--- config.mk ---
export PLATFORM = asap7
export DESIGN_NAME = load_store_unit_flat
export DESIGN_NICKNAME = d
export VERILOG_FILES = /design/src/rtl/load_store_unit_pkg.sv /design/src/rtl/load_store_unit_if.sv /design/src/rtl/load_store_unit_align.sv /design/src/rtl/load_store_unit.sv /design/src/flat_wrapper.sv
export SDC_FILE = /design/constraint.sdc
export NUM_CORES = 1
export LEC_CHECK = 0
export BUFFER_PORTS_ARGS = -buffer_cell BUFx2_ASAP7_75t_R
export CORE_MARGIN = 1.5
export CORE_UTILIZATION = 35
export CORNER = WC
export CTS_CLUSTER_DIAMETER = 20
export CTS_CLUSTER_SIZE = 12
export DETAILED_ROUTE_END_ITERATION = 8
export GPL_ROUTABILITY_DRIVEN = 0
export PLACE_DENSITY = 0.56
export SKIP_CTS_REPAIR_TIMING = 1
export SLEW_MARGIN = 5
export SYNTH_ARGS = -nofsm -noshare
export SYNTH_HDL_FRONTEND = slang
export SYNTH_SLANG_ARGS = --single-unit
--- constraint.sdc ---
# times in ps, capacitances in fF
create_clock -name clk -period 860 [get_ports clk]
set_input_delay 43 -clock clk [delete_from_list [all_inputs] [get_ports clk]]
set_output_delay 43 -clock clk [all_outputs]
set_load 3 [all_outputs]
--- src/rtl/load_store_unit_pkg.sv ---
// ---------------------------------------------------------------------------
// load_store_unit_pkg
// Shared MIPS load/store constants: MemOp encodings (opcode[2:0]), the LSU
// state encoding, and the request legality check used by the decoder.
// No ports (package).
// ---------------------------------------------------------------------------
package load_store_unit_pkg;

    localparam int MEMOP_W = 3;

    // MIPS opcode[2:0] for the supported memory operations
    localparam logic [MEMOP_W-1:0] OP_B  = 3'b000;
    localparam logic [MEMOP_W-1:0] OP_H  = 3'b001;
    localparam logic [MEMOP_W-1:0] OP_W  = 3'b011;
    localparam logic [MEMOP_W-1:0] OP_BU = 3'b100;
    localparam logic [MEMOP_W-1:0] OP_HU = 3'b101;

    typedef enum logic [2:0] {
        IDLE  = 3'd0,
        READ  = 3'd1,
        MERGE = 3'd2,
        WRITE = 3'd3,
        DONE  = 3'd4
    } lsu_state_e;

    // A request is rejected when its opcode is unknown, when a store asks for
    // an unsigned (load-only) variant, when the address is not naturally
    // aligned for the access size, or when it points beyond DataMem.
    function automatic logic lsu_op_error(input logic               isStore,
                                          input logic [MEMOP_W-1:0] memOp,
                                          input logic [31:0]        addr,
                                          input int                 addrW);
        logic bad;
        bad = 1'b0;
        case (memOp)
            OP_B, OP_BU: bad = 1'b0;
            OP_H, OP_HU: bad = addr[0];
            OP_W:        bad = (addr[1:0] != 2'b00);
            default:     bad = 1'b1;
        endcase
        if (isStore && memOp[2]) begin
            bad = 1'b1;
        end
        if ((addr >> (addrW + 2)) != 32'd0) begin
            bad = 1'b1;
        end
        return bad;
    endfunction

endpackage

--- src/rtl/load_store_unit_if.sv ---
// ---------------------------------------------------------------------------
// load_store_unit_if
// Bundles the pipeline request/response signals and the DataMem bus of the
// load/store unit.
//   master : pipeline + DataMem side (drives Req/IsStore/MemOp/Addr/StoreData
//            and ReadData, observes everything the LSU produces)
//   slave  : the load/store unit itself
// Parameter ADDR_W : DataMem word-index width.
// ---------------------------------------------------------------------------
interface load_store_unit_if
    import load_store_unit_pkg::*;
#(
    parameter int ADDR_W = 7
);
    logic               Req;
    logic               IsStore;
    logic [MEMOP_W-1:0] MemOp;
    logic [31:0]        Addr;
    logic [31:0]        StoreData;
    logic               Busy;
    logic               Done;
    logic               Err;
    logic [31:0]        LoadData;
    logic [ADDR_W-1:0]  Address;
    logic [31:0]        WriteData;
    logic               MemWrite;
    logic               MemRead;
    logic [31:0]        ReadData;

    modport master (
        output Req, IsStore, MemOp, Addr, StoreData, ReadData,
        input  Busy, Done, Err, LoadData, Address, WriteData, MemWrite, MemRead
    );

    modport slave (
        input  Req, IsStore, MemOp, Addr, StoreData, ReadData,
        output Busy, Done, Err, LoadData, Address, WriteData, MemWrite, MemRead
    );
endinterface

--- src/rtl/load_store_unit_align.sv ---
// ---------------------------------------------------------------------------
// lsu_align
// Purely combinational byte-lane logic for a big-endian 32-bit word:
// extracts and sign/zero-extends a byte/halfword for loads, and merges a
// byte/halfword of store data into an existing word for sub-word stores.
//   i_memOp      : MemOp of the current request
//   i_byteOff    : Addr[1:0] of the current request
//   i_readWord   : word being loaded (extract source)
//   i_oldWord    : previously read word (merge destination)
//   i_storeData  : store operand (low bits used for b/h)
//   o_loadData   : extended load result
//   o_mergedWord : word to write back (store data itself for sw)
// ---------------------------------------------------------------------------
module lsu_align
    import load_store_unit_pkg::*;
(
    input  logic [MEMOP_W-1:0] i_memOp,
    input  logic [1:0]         i_byteOff,
    input  logic [31:0]        i_readWord,
    input  logic [31:0]        i_oldWord,
    input  logic [31:0]        i_storeData,
    output logic [31:0]        o_loadData,
    output logic [31:0]        o_mergedWord
);

    logic [4:0]  w_shift;
    logic [7:0]  w_byte;
    logic [15:0] w_half;
    logic [31:0] w_byteMask;
    logic [31:0] w_halfMask;
    logic [31:0] w_byteIns;
    logic [31:0] w_halfIns;

    // Big-endian lanes: offset 0 is the most significant byte, so the shift
    // to bring a byte down to bit 0 is (3 - offset) * 8.
    always_comb begin
        w_shift    = {~i_byteOff, 3'b000};
        w_byte     = 8'(i_readWord >> w_shift);
        w_half     = i_byteOff[1] ? i_readWord[15:0] : i_readWord[31:16];
        w_byteMask = 32'h0000_00FF << w_shift;
        w_halfMask = i_byteOff[1] ? 32'h0000_FFFF : 32'hFFFF_0000;
        w_byteIns  = {24'd0, i_storeData[7:0]} << w_shift;
        w_halfIns  = i_byteOff[1] ? {16'd0, i_storeData[15:0]}
                                  : {i_storeData[15:0], 16'd0};
    end

    // Load path: signed variants replicate the top bit of the selected lane.
    always_comb begin
        o_loadData = i_readWord;
        case (i_memOp)
            OP_B:    o_loadData = {{24{w_byte[7]}}, w_byte};
            OP_BU:   o_loadData = {24'd0, w_byte};
            OP_H:    o_loadData = {{16{w_half[15]}}, w_half};
            OP_HU:   o_loadData = {16'd0, w_half};
            default: o_loadData = i_readWord;
        endcase
    end

    // Store path: only sb/sh need a read-modify-write merge.
    always_comb begin
        o_mergedWord = i_storeData;
        case (i_memOp)
            OP_B:    o_mergedWord = (i_oldWord & ~w_byteMask) | w_byteIns;
            OP_H:    o_mergedWord = (i_oldWord & ~w_halfMask) | w_halfIns;
            default: o_mergedWord = i_storeData;
        endcase
    end

endmodule

--- src/rtl/load_store_unit.sv ---
// ---------------------------------------------------------------------------
// load_store_unit
// MEM-stage load/store sequencer in front of a single-port word DataMem.
// Loads read one word and extend the addressed lane; sw writes directly;
// sb/sh do read-merge-write. Illegal requests finish with Err and touch no
// memory. DataMem itself lives outside this block.
//   clk   : single clock, all state on rising edge
//   rst_n : synchronous active-low reset
//   bus   : load_store_unit_if.slave (request, response and DataMem bus)
// Parameter ADDR_W : DataMem word-index width.
// ---------------------------------------------------------------------------
module load_store_unit
    import load_store_unit_pkg::*;
#(
    parameter int ADDR_W = 7
) (
    input  logic              clk,
    input  logic              rst_n,
    load_store_unit_if.slave  bus
);

    lsu_state_e         r_state;
    lsu_state_e         w_nextState;
    logic               w_accept;
    logic               w_reqErr;
    logic               r_isStore;
    logic [MEMOP_W-1:0] r_memOp;
    logic [1:0]         r_byteOff;
    logic [ADDR_W-1:0]  r_wordIdx;
    logic [31:0]        r_storeData;
    logic [31:0]        r_readWord;
    logic [31:0]        r_writeData;
    logic [31:0]        r_loadData;
    logic               r_err;
    logic [31:0]        w_loadData;
    logic [31:0]        w_mergedWord;

    assign w_reqErr = lsu_op_error(bus.IsStore, bus.MemOp, bus.Addr, ADDR_W);

    lsu_align u_align (
        .i_memOp      (r_memOp),
        .i_byteOff    (r_byteOff),
        .i_readWord   (bus.ReadData),
        .i_oldWord    (r_readWord),
        .i_storeData  (r_storeData),
        .o_loadData   (w_loadData),
        .o_mergedWord (w_mergedWord)
    );

    // Next-state logic. Requests are only looked at in IDLE, so a Req held
    // high is simply re-accepted each time the unit comes back to IDLE.
    always_comb begin
        w_nextState = r_state;
        w_accept    = 1'b0;
        unique case (r_state)
            IDLE: begin
                if (bus.Req) begin
                    w_accept = 1'b1;
                    if (w_reqErr) begin
                        w_nextState = DONE;
                    end else if (bus.IsStore && (bus.MemOp == OP_W)) begin
                        w_nextState = WRITE;
                    end else begin
                        w_nextState = READ;
                    end
                end
            end
            READ:    w_nextState = r_isStore ? MERGE : DONE;
            MERGE:   w_nextState = WRITE;
            WRITE:   w_nextState = DONE;
            DONE:    w_nextState = IDLE;
            default: w_nextState = IDLE;
        endcase
    end

    // State and datapath registers. The request is captured once on accept,
    // so Address stays fixed for the whole request. Reset drops straight to
    // IDLE, which removes any pending write strobe.
    always_ff @(posedge clk) begin
        if (!rst_n) begin
            r_state     <= IDLE;
            r_isStore   <= 1'b0;
            r_memOp     <= '0;
            r_byteOff   <= '0;
            r_wordIdx   <= '0;
            r_storeData <= '0;
            r_readWord  <= '0;
            r_writeData <= '0;
            r_loadData  <= '0;
            r_err       <= 1'b0;
        end else begin
            r_state <= w_nextState;
            if (w_accept) begin
                r_isStore   <= bus.IsStore;
                r_memOp     <= bus.MemOp;
                r_byteOff   <= bus.Addr[1:0];
                r_wordIdx   <= bus.Addr[ADDR_W+1:2];
                r_storeData <= bus.StoreData;
                r_writeData <= bus.StoreData;
                r_err       <= w_reqErr;
            end
            if (r_state == READ) begin
                r_readWord <= bus.ReadData;
                if (!r_isStore) begin
                    r_loadData <= w_loadData;
                end
            end
            if (r_state == MERGE) begin
                r_writeData <= w_mergedWord;
            end
        end
    end

    // Strobes decode straight from the state, so read and write can never
    // overlap and both are low outside READ/WRITE.
    assign bus.Busy      = (r_state != IDLE);
    assign bus.Done      = (r_state == DONE);
    assign bus.Err       = (r_state == DONE) && r_err;
    assign bus.MemRead   = (r_state == READ);
    assign bus.MemWrite  = (r_state == WRITE);
    assign bus.LoadData  = r_loadData;
    assign bus.Address   = r_wordIdx;
    assign bus.WriteData = r_writeData;

endmodule

--- src/flat_wrapper.sv ---
// flat-port wrapper written by rule: the top's interface ports become plain ports
module load_store_unit_flat import load_store_unit_pkg::*;
#(
    parameter int ADDR_W = 7
)
  (clk, rst_n, bus_Req, bus_IsStore, bus_MemOp, bus_Addr, bus_StoreData, bus_ReadData, bus_Busy, bus_Done, bus_Err, bus_LoadData, bus_Address, bus_WriteData, bus_MemWrite, bus_MemRead);
  load_store_unit_if #(.ADDR_W(ADDR_W)) bus_i ();
  input  logic clk;
  input  logic rst_n;
  input wire logic [$bits(bus_i.Req)-1:0] bus_Req;
  input wire logic [$bits(bus_i.IsStore)-1:0] bus_IsStore;
  input wire logic [$bits(bus_i.MemOp)-1:0] bus_MemOp;
  input wire logic [$bits(bus_i.Addr)-1:0] bus_Addr;
  input wire logic [$bits(bus_i.StoreData)-1:0] bus_StoreData;
  input wire logic [$bits(bus_i.ReadData)-1:0] bus_ReadData;
  output wire logic [$bits(bus_i.Busy)-1:0] bus_Busy;
  output wire logic [$bits(bus_i.Done)-1:0] bus_Done;
  output wire logic [$bits(bus_i.Err)-1:0] bus_Err;
  output wire logic [$bits(bus_i.LoadData)-1:0] bus_LoadData;
  output wire logic [$bits(bus_i.Address)-1:0] bus_Address;
  output wire logic [$bits(bus_i.WriteData)-1:0] bus_WriteData;
  output wire logic [$bits(bus_i.MemWrite)-1:0] bus_MemWrite;
  output wire logic [$bits(bus_i.MemRead)-1:0] bus_MemRead;
  assign bus_i.Req = bus_Req;
  assign bus_i.IsStore = bus_IsStore;
  assign bus_i.MemOp = bus_MemOp;
  assign bus_i.Addr = bus_Addr;
  assign bus_i.StoreData = bus_StoreData;
  assign bus_i.ReadData = bus_ReadData;
  assign bus_Busy = bus_i.Busy;
  assign bus_Done = bus_i.Done;
  assign bus_Err = bus_i.Err;
  assign bus_LoadData = bus_i.LoadData;
  assign bus_Address = bus_i.Address;
  assign bus_WriteData = bus_i.WriteData;
  assign bus_MemWrite = bus_i.MemWrite;
  assign bus_MemRead = bus_i.MemRead;
  load_store_unit #(.ADDR_W(ADDR_W)) u_core (.clk(clk), .rst_n(rst_n), .bus(bus_i));
endmodule
==> flow_summary.ini, run 1 <==
[worst_setup_path]
crit_fanout = 31
crit_arrival_ps = 731
cp.buffers_inverters = 1
r2r-end = u_core.bus.LoadData[26]
timing.critical_path.to = u_core.bus.LoadData[26]
crit_start = u_core.r_byteOff[1]
max_stage_delay_ps = 176
end_kind = flip-flop
critPathLaunchType = flip-flop
ff2ff_path_depth = 4
crit_path_cell_trace = INVx2 -> AO211x2 -> AND3x1 -> OA31x2
crit_required_ps = 961
cp_slowest_cell = DFFHQNx3
path_depth = 4
cp_top_family = flip-flops
r2r-start = u_core.r_byteOff[1]
path_class = flip-flop to flip-flop
r2r_setup_slack_ps = 230

[final_layout]
drive_gt1_share_pct = 57.75
layout.cells.non_filler = 1319
syn2layout_area_growth_pct = 18.19
finalNetCount = 1271
n_antenna_cell = 0

[synthesis]
syn_nets = 1073
synthTopCellsByArea = DFFHQNx1 34%, OA211x2 9.7%, OA31x2 8.9%, OA21x2 8.0%, BUFx2 7.0%
synth_seq_cells = 145
yosys.cell_types.count = 31
ys_warn_count = 1
ys_seq_area_share_pct = 34.32
synthArstFlopShare_pct = 0
avgSynthCellArea_um2 = 0.1270
synthesis.area_um2 = 123.2
synth_flop_cell = DFFHQNx1
netlist.area_leader.share_pct = 34.32
synth_cells = 970
synth_top_cell_by_area = DFFHQNx1

[routing]
via_count = 9496
vias_per_cell = 7.199
ant_nets = 0
drtIter0Drc = 235
wire_per_inst_um = 2.549
drc_errors = 0
routed_wl_um = 3362
first_pass_iters = 4

[sta]
tightest_slew_ps = 269.7
setup_viol = 0
tns_ps = 0
finalClockSkew_ps = 7.917
hold_violations = 0
finalMaxSlewViolations = 0
max_slew_margin_pct = 15.72
rsz0062_at_grt = no
finalCriticalPeriod_ps = 630.1
fmax_mhz = 1587
post-route-period-util_pct = 73.27

[outcome]
status = complete, no violations

[clocking]
clockRootBuffer = BUFx4
cts_buffer_depth = 2
cts_tree = done
path_clk_slew_ps = 24
htree_levels = 4
numCtsBuffers = 17
cts_sinks = 145
clock_latency_ps = 126

[pwr]
power_density_nw_per_um2 = 2885
power_leakage_nw = 1893
peakVddDrop_v = 0.001301

[global_routing]
grt_pass1_wl_um = 4780
grt_max_degree = 81
grt_pass1_vias = 8164
grt_usage_pct = 8.067
grt-ovfl-total = 0

[floorplanning]
std_cell_rows = 69
die_w_um = 21.76
core-area_um2 = 349.1
initial_utilization_pct = 35.30
ios = 179
dieArea_um2 = 473.6
fp.dieH_um = 21.76

[placed_design]
hpwl_um = 2420
numPortBuffers = 178
dp_cells = 1163

[hold_path]
min_path_type = input port to flip-flop

[job]
maxCapViolCount = 0
==> per-layer routing <==
metal / vias to the layer above / GRT usage [%] / wire (µm)
M7: - / 0 / 0
M2: 5137 / 18.05 / 1355
M5: 2 / 2.445 / 116
M4: 115 / 3.621 / 297
M6: 0 / 0 / 0
M3: 520 / 15.35 / 1592
M1: 3722 / - / -
==> worst min-delay path by stage <==
stage	depth (start not counted)	slack [ps]	endpoint	start
after global placement	2	99	u_core.bus.Address[0]	bus_Addr[2]
final	4	7	u_core.r_memOp[2]	bus_MemOp[2]
after CTS	2	-39	u_core.bus.Address[2]	bus_Addr[4]
after floorplan	3	71	u_core.r_state[1]	bus_MemOp[0]
after global routing	3	0.09	u_core.r_readWord[26]	bus_ReadData[26]
after detailed placement	2	99	u_core.bus.Address[2]	bus_Addr[4]
==> worst min-delay path, cell delays in order <==
cell	delay, ps
BUFx2	27
INVx1	18
NAND2x1	14
OA211x2	49
==> cell usage after synthesis, types with 14 or more instances <==
library cell  instances
NAND2x1              47
OR2x2                28
OA21x2               97
AO21x1               29
INVx1               117
AND3x1               23
AND4x1               14
OA31x2               50
OA211x2             102
NOR2x1               40
BUFx2               119
DFFHQNx1            145
AO22x1               18
AND2x2               51
==> stage by stage <==
stage / utilization, % / power, mW / cell area [µm²] / setup slack (ps) / hold slack [ps]
2_1_floorplan: - / 0.2407 / 123.2 / 471.2 / 71.23
3_3_place_gp: 37.52 / 0.2555 / 131.0 / 244.2 / 98.75
3_5_place_dp: 37.52 / 0.2555 / 131.0 / 237.8 / 99.16
4_1_cts: 39.13 / 0.4143 / 136.6 / 233.8 / -39.22
5_1_grt: 41.72 / 0.4311 / 145.6 / 209.3 / 0.08592
6_report: 41.72 / 0.4201 / 145.6 / 229.9 / 6.825
==> cells in the final DEF (no fill, tap or decap), types with 8 or more instances in the layout <==
cell      instances
OAI21x1          11
OA211x2         102
OA31x2           50
BUFx2           310
OAI22x1           9
NOR2x1           40
AND2x2           51
AO22x1           18
INVx1           116
BUFx10           18
DFFHQNx1        144
AO21x1           29
AO32x1            9
NAND3x1           8
OR2x2            28
AND3x1           23
OA21x2           97
AO221x1           9
AND4x1           14
NAND2x1          47
==> power breakdown <==
part | switching (mW) | internal, mW | leakage [nW]
Sequential | 0.00652 | 0.165 | 383
Clock | 0.0653 | 0.0966 | 113
Combinational | 0.0425 | 0.0421 | 1400
Total | 0.114 | 0.304 | 1890
==> cell type report <==
type                       instances  area [µm²]
inverter                         120       5.307
fill                            1792       203.5
clock inverter                     9      0.7727
timing repair buffer             313       22.92
tap                              138       4.024
multi-input combinational        571       65.45
sequential                       145       42.31
clock buffer                      23       4.841
==> state kept, by name, summed over array words and instances (netlist names) <==
signal and count:
u_core.r_state 3, u_core.bus.Address 7, u_core.r_byteOff 2, u_core.bus.WriteData 32, u_core.bus.LoadData 32, u_core.r_err 1, u_core.r_memOp 3, u_core.r_isStore 1
u_core.r_readWord 32, u_core.r_storeData 32
==> cells by family (layout without fill, tap and decap cells) <==
family          Yosys count  count (layout)  share of synthesized area [%]
compound gates          346             346                          36.32
buf+inv                 254             465                          12.57
simple gates            225             225                          16.80
flops                   145             145                          34.32
(Power assumes the default switching activity.)
==> inputs of run 2 (changes only) <==
Settings changed: ABC_AREA set to 1, PLACE_DENSITY 0.56 to 0.58.
Clock period 860 ps to 505 ps, I/O delays scaled along.
==> run 2 against run 1 <==
Net effect: routed wire length up 0.45%; sequential share of layout area down 1.7 points; critical path depth unchanged; first-iteration DRC count down 16%; non-clock buffer count up 81; global-route usage up 0.30 points; combinational power up 83%; clock skew up 2.1 ps; clock power up 97%; largest cell class unchanged; largest power group is now clock.
==> flow_summary.ini, run 2 <==
[clocking]
htree_levels = 4
clockRootBuffer = BUFx4
path_clk_slew_ps = 26
cts_tree = done
cts_buffer_depth = 2
cts_sinks = 145
clock_latency_ps = 126
numCtsBuffers = 17

[final_layout]
fillers = 1908
fin_util_pct = 45.43
drive_gt1_share_pct = 46.93
layout.cells.non_filler = 1504
final_cell_mix = 388 x BUFx2, 170 x OA21x2, 144 x DFFHQNx1, 140 x INVx1, 121 x AO21x1
layout_commonest_cell = BUFx2
syn2layout_area_growth_pct = 27.48
n_antenna_cell = 0
finalNetCount = 1458
fin_area_um2 = 155.0

[placed_design]
dp_slack_ps = 70.22
place_area_um2 = 134.0
hpwl_um = 2492
dp_cells = 1279
numPortBuffers = 178

[routing]
wl_m4_um = 262
first_pass_iters = 4
top_layer = M5
drc_errors = 0
wl_m2_um = 1393
wire_per_inst_um = 2.245
ant_nets = 0
drtIter0Drc = 197
wl_m3_um = 1609
routed_wl_um = 3377
vias_per_cell = 6.664
via_count = 10022

[synthesis]
yosys.cell_types.count = 26
synth.most_common_cell = OA21x2
netlist.area_leader.share_pct = 34.78
avgSynthCellArea_um2 = 0.1198
synthesis.area_um2 = 121.6
synth.top_cells.by_count = 170 x OA21x2, 145 x DFFHQNx1, 142 x INVx1, 121 x AO21x1, 85 x NOR2x1
synth_top_cell_by_area = DFFHQNx1
ys_warn_count = 1
synth_seq_cells = 145
ys_seq_area_share_pct = 34.78
synthArstFlopShare_pct = 0
syn_nets = 1118
synth_cells = 1015
synthTopCellsByArea = DFFHQNx1 35%, OA21x2 14%, AO21x1 8.7%, AOI21x1 6.4%, NOR2x1 6.1%
synth_flop_cell = DFFHQNx1

[worst_setup_path]
crit_arrival_ps = 448
cp_slowest_cell = DFFHQNx1
end_kind = output pin
ff2ff_path_depth = 6
crit_path_cell_trace = AND3x1 -> BUFx3 -> INVx1 -> BUFx2
critPathLaunchType = flip-flop
r2r-start = u_core.r_state[0]
max_stage_delay_ps = 98
r2r-end = u_core.r_isStore
crit_fanout = 28
path_class = flip-flop to output pin
r2r_setup_slack_ps = 39
crit_required_ps = 480

[floorplanning]
std_cell_rows = 68
die_w_um = 21.64
initial_utilization_pct = 35.64
core-area_um2 = 341.1
fp.dieH_um = 21.64
ios = 179
dieArea_um2 = 468.1

[pwr]
p_switching_mw = 0.2066
pwr-share-comb_pct = 20.5
peakVddDrop_v = 0.002774
power_density_nw_per_um2 = 4946
power_leakage_nw = 2044
internal_power_mw = 0.5577
clockPowerShare_pct = 41.6
power.share.sequential_pct = 37.8
sw_frac_of_total_pct = 26.96

[global_routing]
grt-ovfl-total = 0
grt_usage_pct = 8.370
grt_max_degree = 75
grt_pass1_wl_um = 4833
grt_pass1_vias = 8633

[sta]
holdWs_ps = 1.910
finalClockSkew_ps = 9.983
hold_violations = 0
worst_slack_ps = 31.43
setup_viol = 0
finalMaxSlewViolations = 0
finalCriticalPeriod_ps = 473.6
tightest_slew_ps = 233.9
rsz0062_at_grt = no
max_slew_margin_pct = 26.92
post-route-period-util_pct = 93.78
fmax_mhz = 2112

[job]
maxCapViolCount = 0

[outcome]
status = complete, no violations

[hold_path]
whs_path_depth = 7
hold_end = u_core.r_err
min_path_type = input port to flip-flop
min-delay-start = bus_Addr[24]
-- run 2: cell families (layout without fill, tap and decap cells) --
| family | Yosys count | count (layout) | share of synthesized area, % |
|---|---|---|---|
| and+or+nand+nor | 204 | 204 | 15.85 |
| AOI/OAI and AO/OA | 444 | 444 | 38.38 |
| DFF | 145 | 145 | 34.78 |
| buffers and inverters | 222 | 575 | 10.99 |
-- run 2: power by group through the flow --
stage                     sequential (mW)  combinational [mW]  clock [mW]
final                               0.290               0.157       0.319
after global routing                0.290               0.166       0.330
after CTS                           0.290               0.138       0.322
after detailed placement            0.299               0.137           0
after global placement              0.299               0.137           0
after floorplan                     0.296               0.109           0
-- run 2: cell type report --
cell class | instances | area (µm²) | area share, %
clock inverters | 4 | 0.6415 | 0.4140
clock buffers | 28 | 6.197 | 3.999
flip-flops and latches | 145 | 42.31 | 27.31
multi-input cells | 648 | 65.92 | 42.54
well taps | 136 | 3.966 | 2.559
inverters | 149 | 6.751 | 4.356
repair buffers | 394 | 29.17 | 18.83
-- run 2: how the worst max path moves through the flow --
stage / startpoint / end / slack (ps) / cells after the start
4_1_cts: u_core.r_state[0] / bus_Busy / -6 / 4
3_5_place_dp: u_core.r_state[1] / u_core.bus.WriteData[25] / 70 / 6
5_1_grt: u_core.r_state[0] / bus_Busy / 8 / 4
6_report: u_core.r_state[0] / bus_Busy / 31 / 4
3_3_place_gp: u_core.r_state[2] / u_core.r_err / 77 / 5
2_1_floorplan: u_core.r_byteOff[0] / u_core.bus.LoadData[21] / 126 / 6
-- run 2: critical path, delay by kind of cell, from the launching register on --
| kind | cells | cell delay [ps] |
|---|---|---|
| buf+inv | 3 | 160 |
| flops | 1 | 98 |
| simple gates | 1 | 58 |
-- run 2: metrics by stage --
| step | power (mW) | TNS [ps] |
|---|---|---|
| final | 0.7663 | 0 |
| after global routing | 0.7865 | 0 |
| after CTS | 0.7495 | -5.728 |
| after detailed placement | 0.4363 | 0 |
| after global placement | 0.4358 | 0 |
| after floorplan | 0.4057 | 0 |
-- run 2: per-layer routing --
| metal | up-vias | GRT usage, % |
|---|---|---|
| M7 | - | 0 |
| M6 | 0 | 0 |
| M5 | 0 | 2.263 |
| M4 | 112 | 3.316 |
| M3 | 474 | 16.11 |
| M2 | 5396 | 19.21 |
| M1 | 4040 | - |
==> inputs of run 3 (changes only) <==
Settings changed: ABC_AREA 1 to not set, PLACE_DENSITY 0.58 to 0.56.
Clock period 505 ps to 610 ps, I/O delays scaled along.
==> run 3 against run 2 <==
Net effect: cell count is 8.8% lower; global-route usage is 0.27 points lower; critical path depth stayed put; sequential share of layout area is 0.86 points higher.
==> flow_summary.ini, run 3 (synthesis gave the netlist of run 1 again) <==
[outcome]
status = complete, no violations

[hold_path]
min_path_type = input port to flip-flop
min-delay-start = bus_Addr[26]

[worst_setup_path]
crit_required_ps = 580
critPathLaunchType = flip-flop
cp_slowest_cell = DFFHQNx1
crit_fanout = 15
crit_path_frequent_cell = INVx2
r2r-start = u_core.r_byteOff[0]
crit_path_cell_trace = INVx2 -> OR3x1 -> INVx2 -> BUFx2
end_kind = output pin
crit_arrival_ps = 483
cp.buffers_inverters = 3
cp_top_family = buffers and inverters
path_class = flip-flop to output pin
crit_start = u_core.r_state[1]
max_stage_delay_ps = 102

[floorplanning]
die_w_um = 21.76
std_cell_rows = 69
dieArea_um2 = 473.6
initial_utilization_pct = 35.30
core-area_um2 = 349.1
fp.dieH_um = 21.76
ios = 179

[sta]
finalCriticalPeriod_ps = 513.5
max_slew_margin_pct = 18.89
setup_viol = 0
finalClockSkew_ps = 10.82
rsz0062_at_grt = no
hold_violations = 0
fmax_mhz = 1947
finalMaxSlewViolations = 0
tightest_slew_ps = 259.6
tns_ps = 0
worst_slack_ps = 96.45
post-route-period-util_pct = 84.19

[final_layout]
drive_gt1_share_pct = 59.56
n_antenna_cell = 0
syn2layout_area_growth_pct = 21.94
finalNetCount = 1324
final_cell_mix = 360 x BUFx2, 144 x DFFHQNx1, 116 x INVx1, 102 x OA211x2, 97 x OA21x2
layout_commonest_cell = BUFx2

[pwr]
power_leakage_nw = 1965
peakVddDrop_v = 0.001675
power_density_nw_per_um2 = 4050

[placed_design]
hpwl_um = 2410
numPortBuffers = 178
dp_slack_ps = 128.9

[routing]
wire_per_inst_um = 2.465
ant_nets = 0
wl_m4_um = 280
wl_m2_um = 1367
via_count = 9776
first_pass_iters = 4
vias_per_cell = 7.125
drtIter0Drc = 250
wl_m3_um = 1610
drc_errors = 0
routed_wl_um = 3382

[global_routing]
grt_usage_pct = 8.095
grt_max_degree = 77
grt_pass1_wl_um = 4844
grt-ovfl-total = 0
grt_pass1_vias = 8364

[clocking]
clock_latency_ps = 129
cts_buffer_depth = 2
cts_tree = done
numCtsBuffers = 17
cts_sinks = 145
path_clk_slew_ps = 26
clockRootBuffer = BUFx4
htree_levels = 4

[job]
maxCapViolCount = 0
==> run 3: cell count changes in the layout (fill, tap and decap cells not counted), sizes merged, moves of 40 or more <==
cell,delta
OA211,+84
OAI21,-42
OA21,-73
AO21,-92
OA31,+50
AND2,+40
AOI21,-65
NOR2,-48
==> run 3: stage by stage <==
stage / util (%) / hold slack, ps / power (mW) / instance area, µm² / instances
global placement: 37.73 / 86.17 / 0.3600 / 131.7 / 1170
global route: 43.04 / 0.3487 / 0.6250 / 150.2 / 1372
floorplan: - / 58.73 / 0.3387 / 123.2 / 970
detailed placement: 37.73 / 86.67 / 0.3599 / 131.7 / 1170
finish: 43.04 / 4.973 / 0.6085 / 150.2 / 1372
CTS: 39.49 / -51.99 / 0.5967 / 137.9 / 1202
==> run 3: final timing paths <==
kind | endpoint | slack [ps] | depth (start not counted)
worst max-delay path | bus_MemRead | 96 | 4
worst min-delay path | u_core.r_state[1] | 5 | 5
worst max register to register | u_core.bus.LoadData[23] | 121 | 5
worst min register to register | u_core.r_storeData[23] | 105 | 2
==> run 3: cell type report <==
type	instances	area, µm²
flip-flops and latches	145	42.31
inverters	120	5.307
well taps	138	4.024
fillers	1804	198.8
clock buffers	25	5.307
multi-input cells	571	65.45
clock inverters	7	0.8456
repair buffers	366	27.00
==> run 3: tightest hold or removal path, stage by stage <==
cell and delay (ps):
BUFx2 19, OR5x1 29, OR4x1 33, OAI22x1 16
BUFx2 27
==> run 3: power breakdown <==
part | internal (mW) | total, mW | switching [mW]
clock network | 0.147 | 0.241 | 0.0935
logic | 0.0632 | 0.127 | 0.0620
registers | 0.233 | 0.241 | 0.00756
total | 0.444 | 0.609 | 0.163
==> run 3: per-layer routing <==
metal	vias up	share of wire, %	global-route usage [%]
M4	114	8.3	3.110
M5	0	3.6	2.160
M1	3828	-	-
M6	0	0	0
M3	555	48	15.63
M7	-	0	0
M2	5279	40	18.56
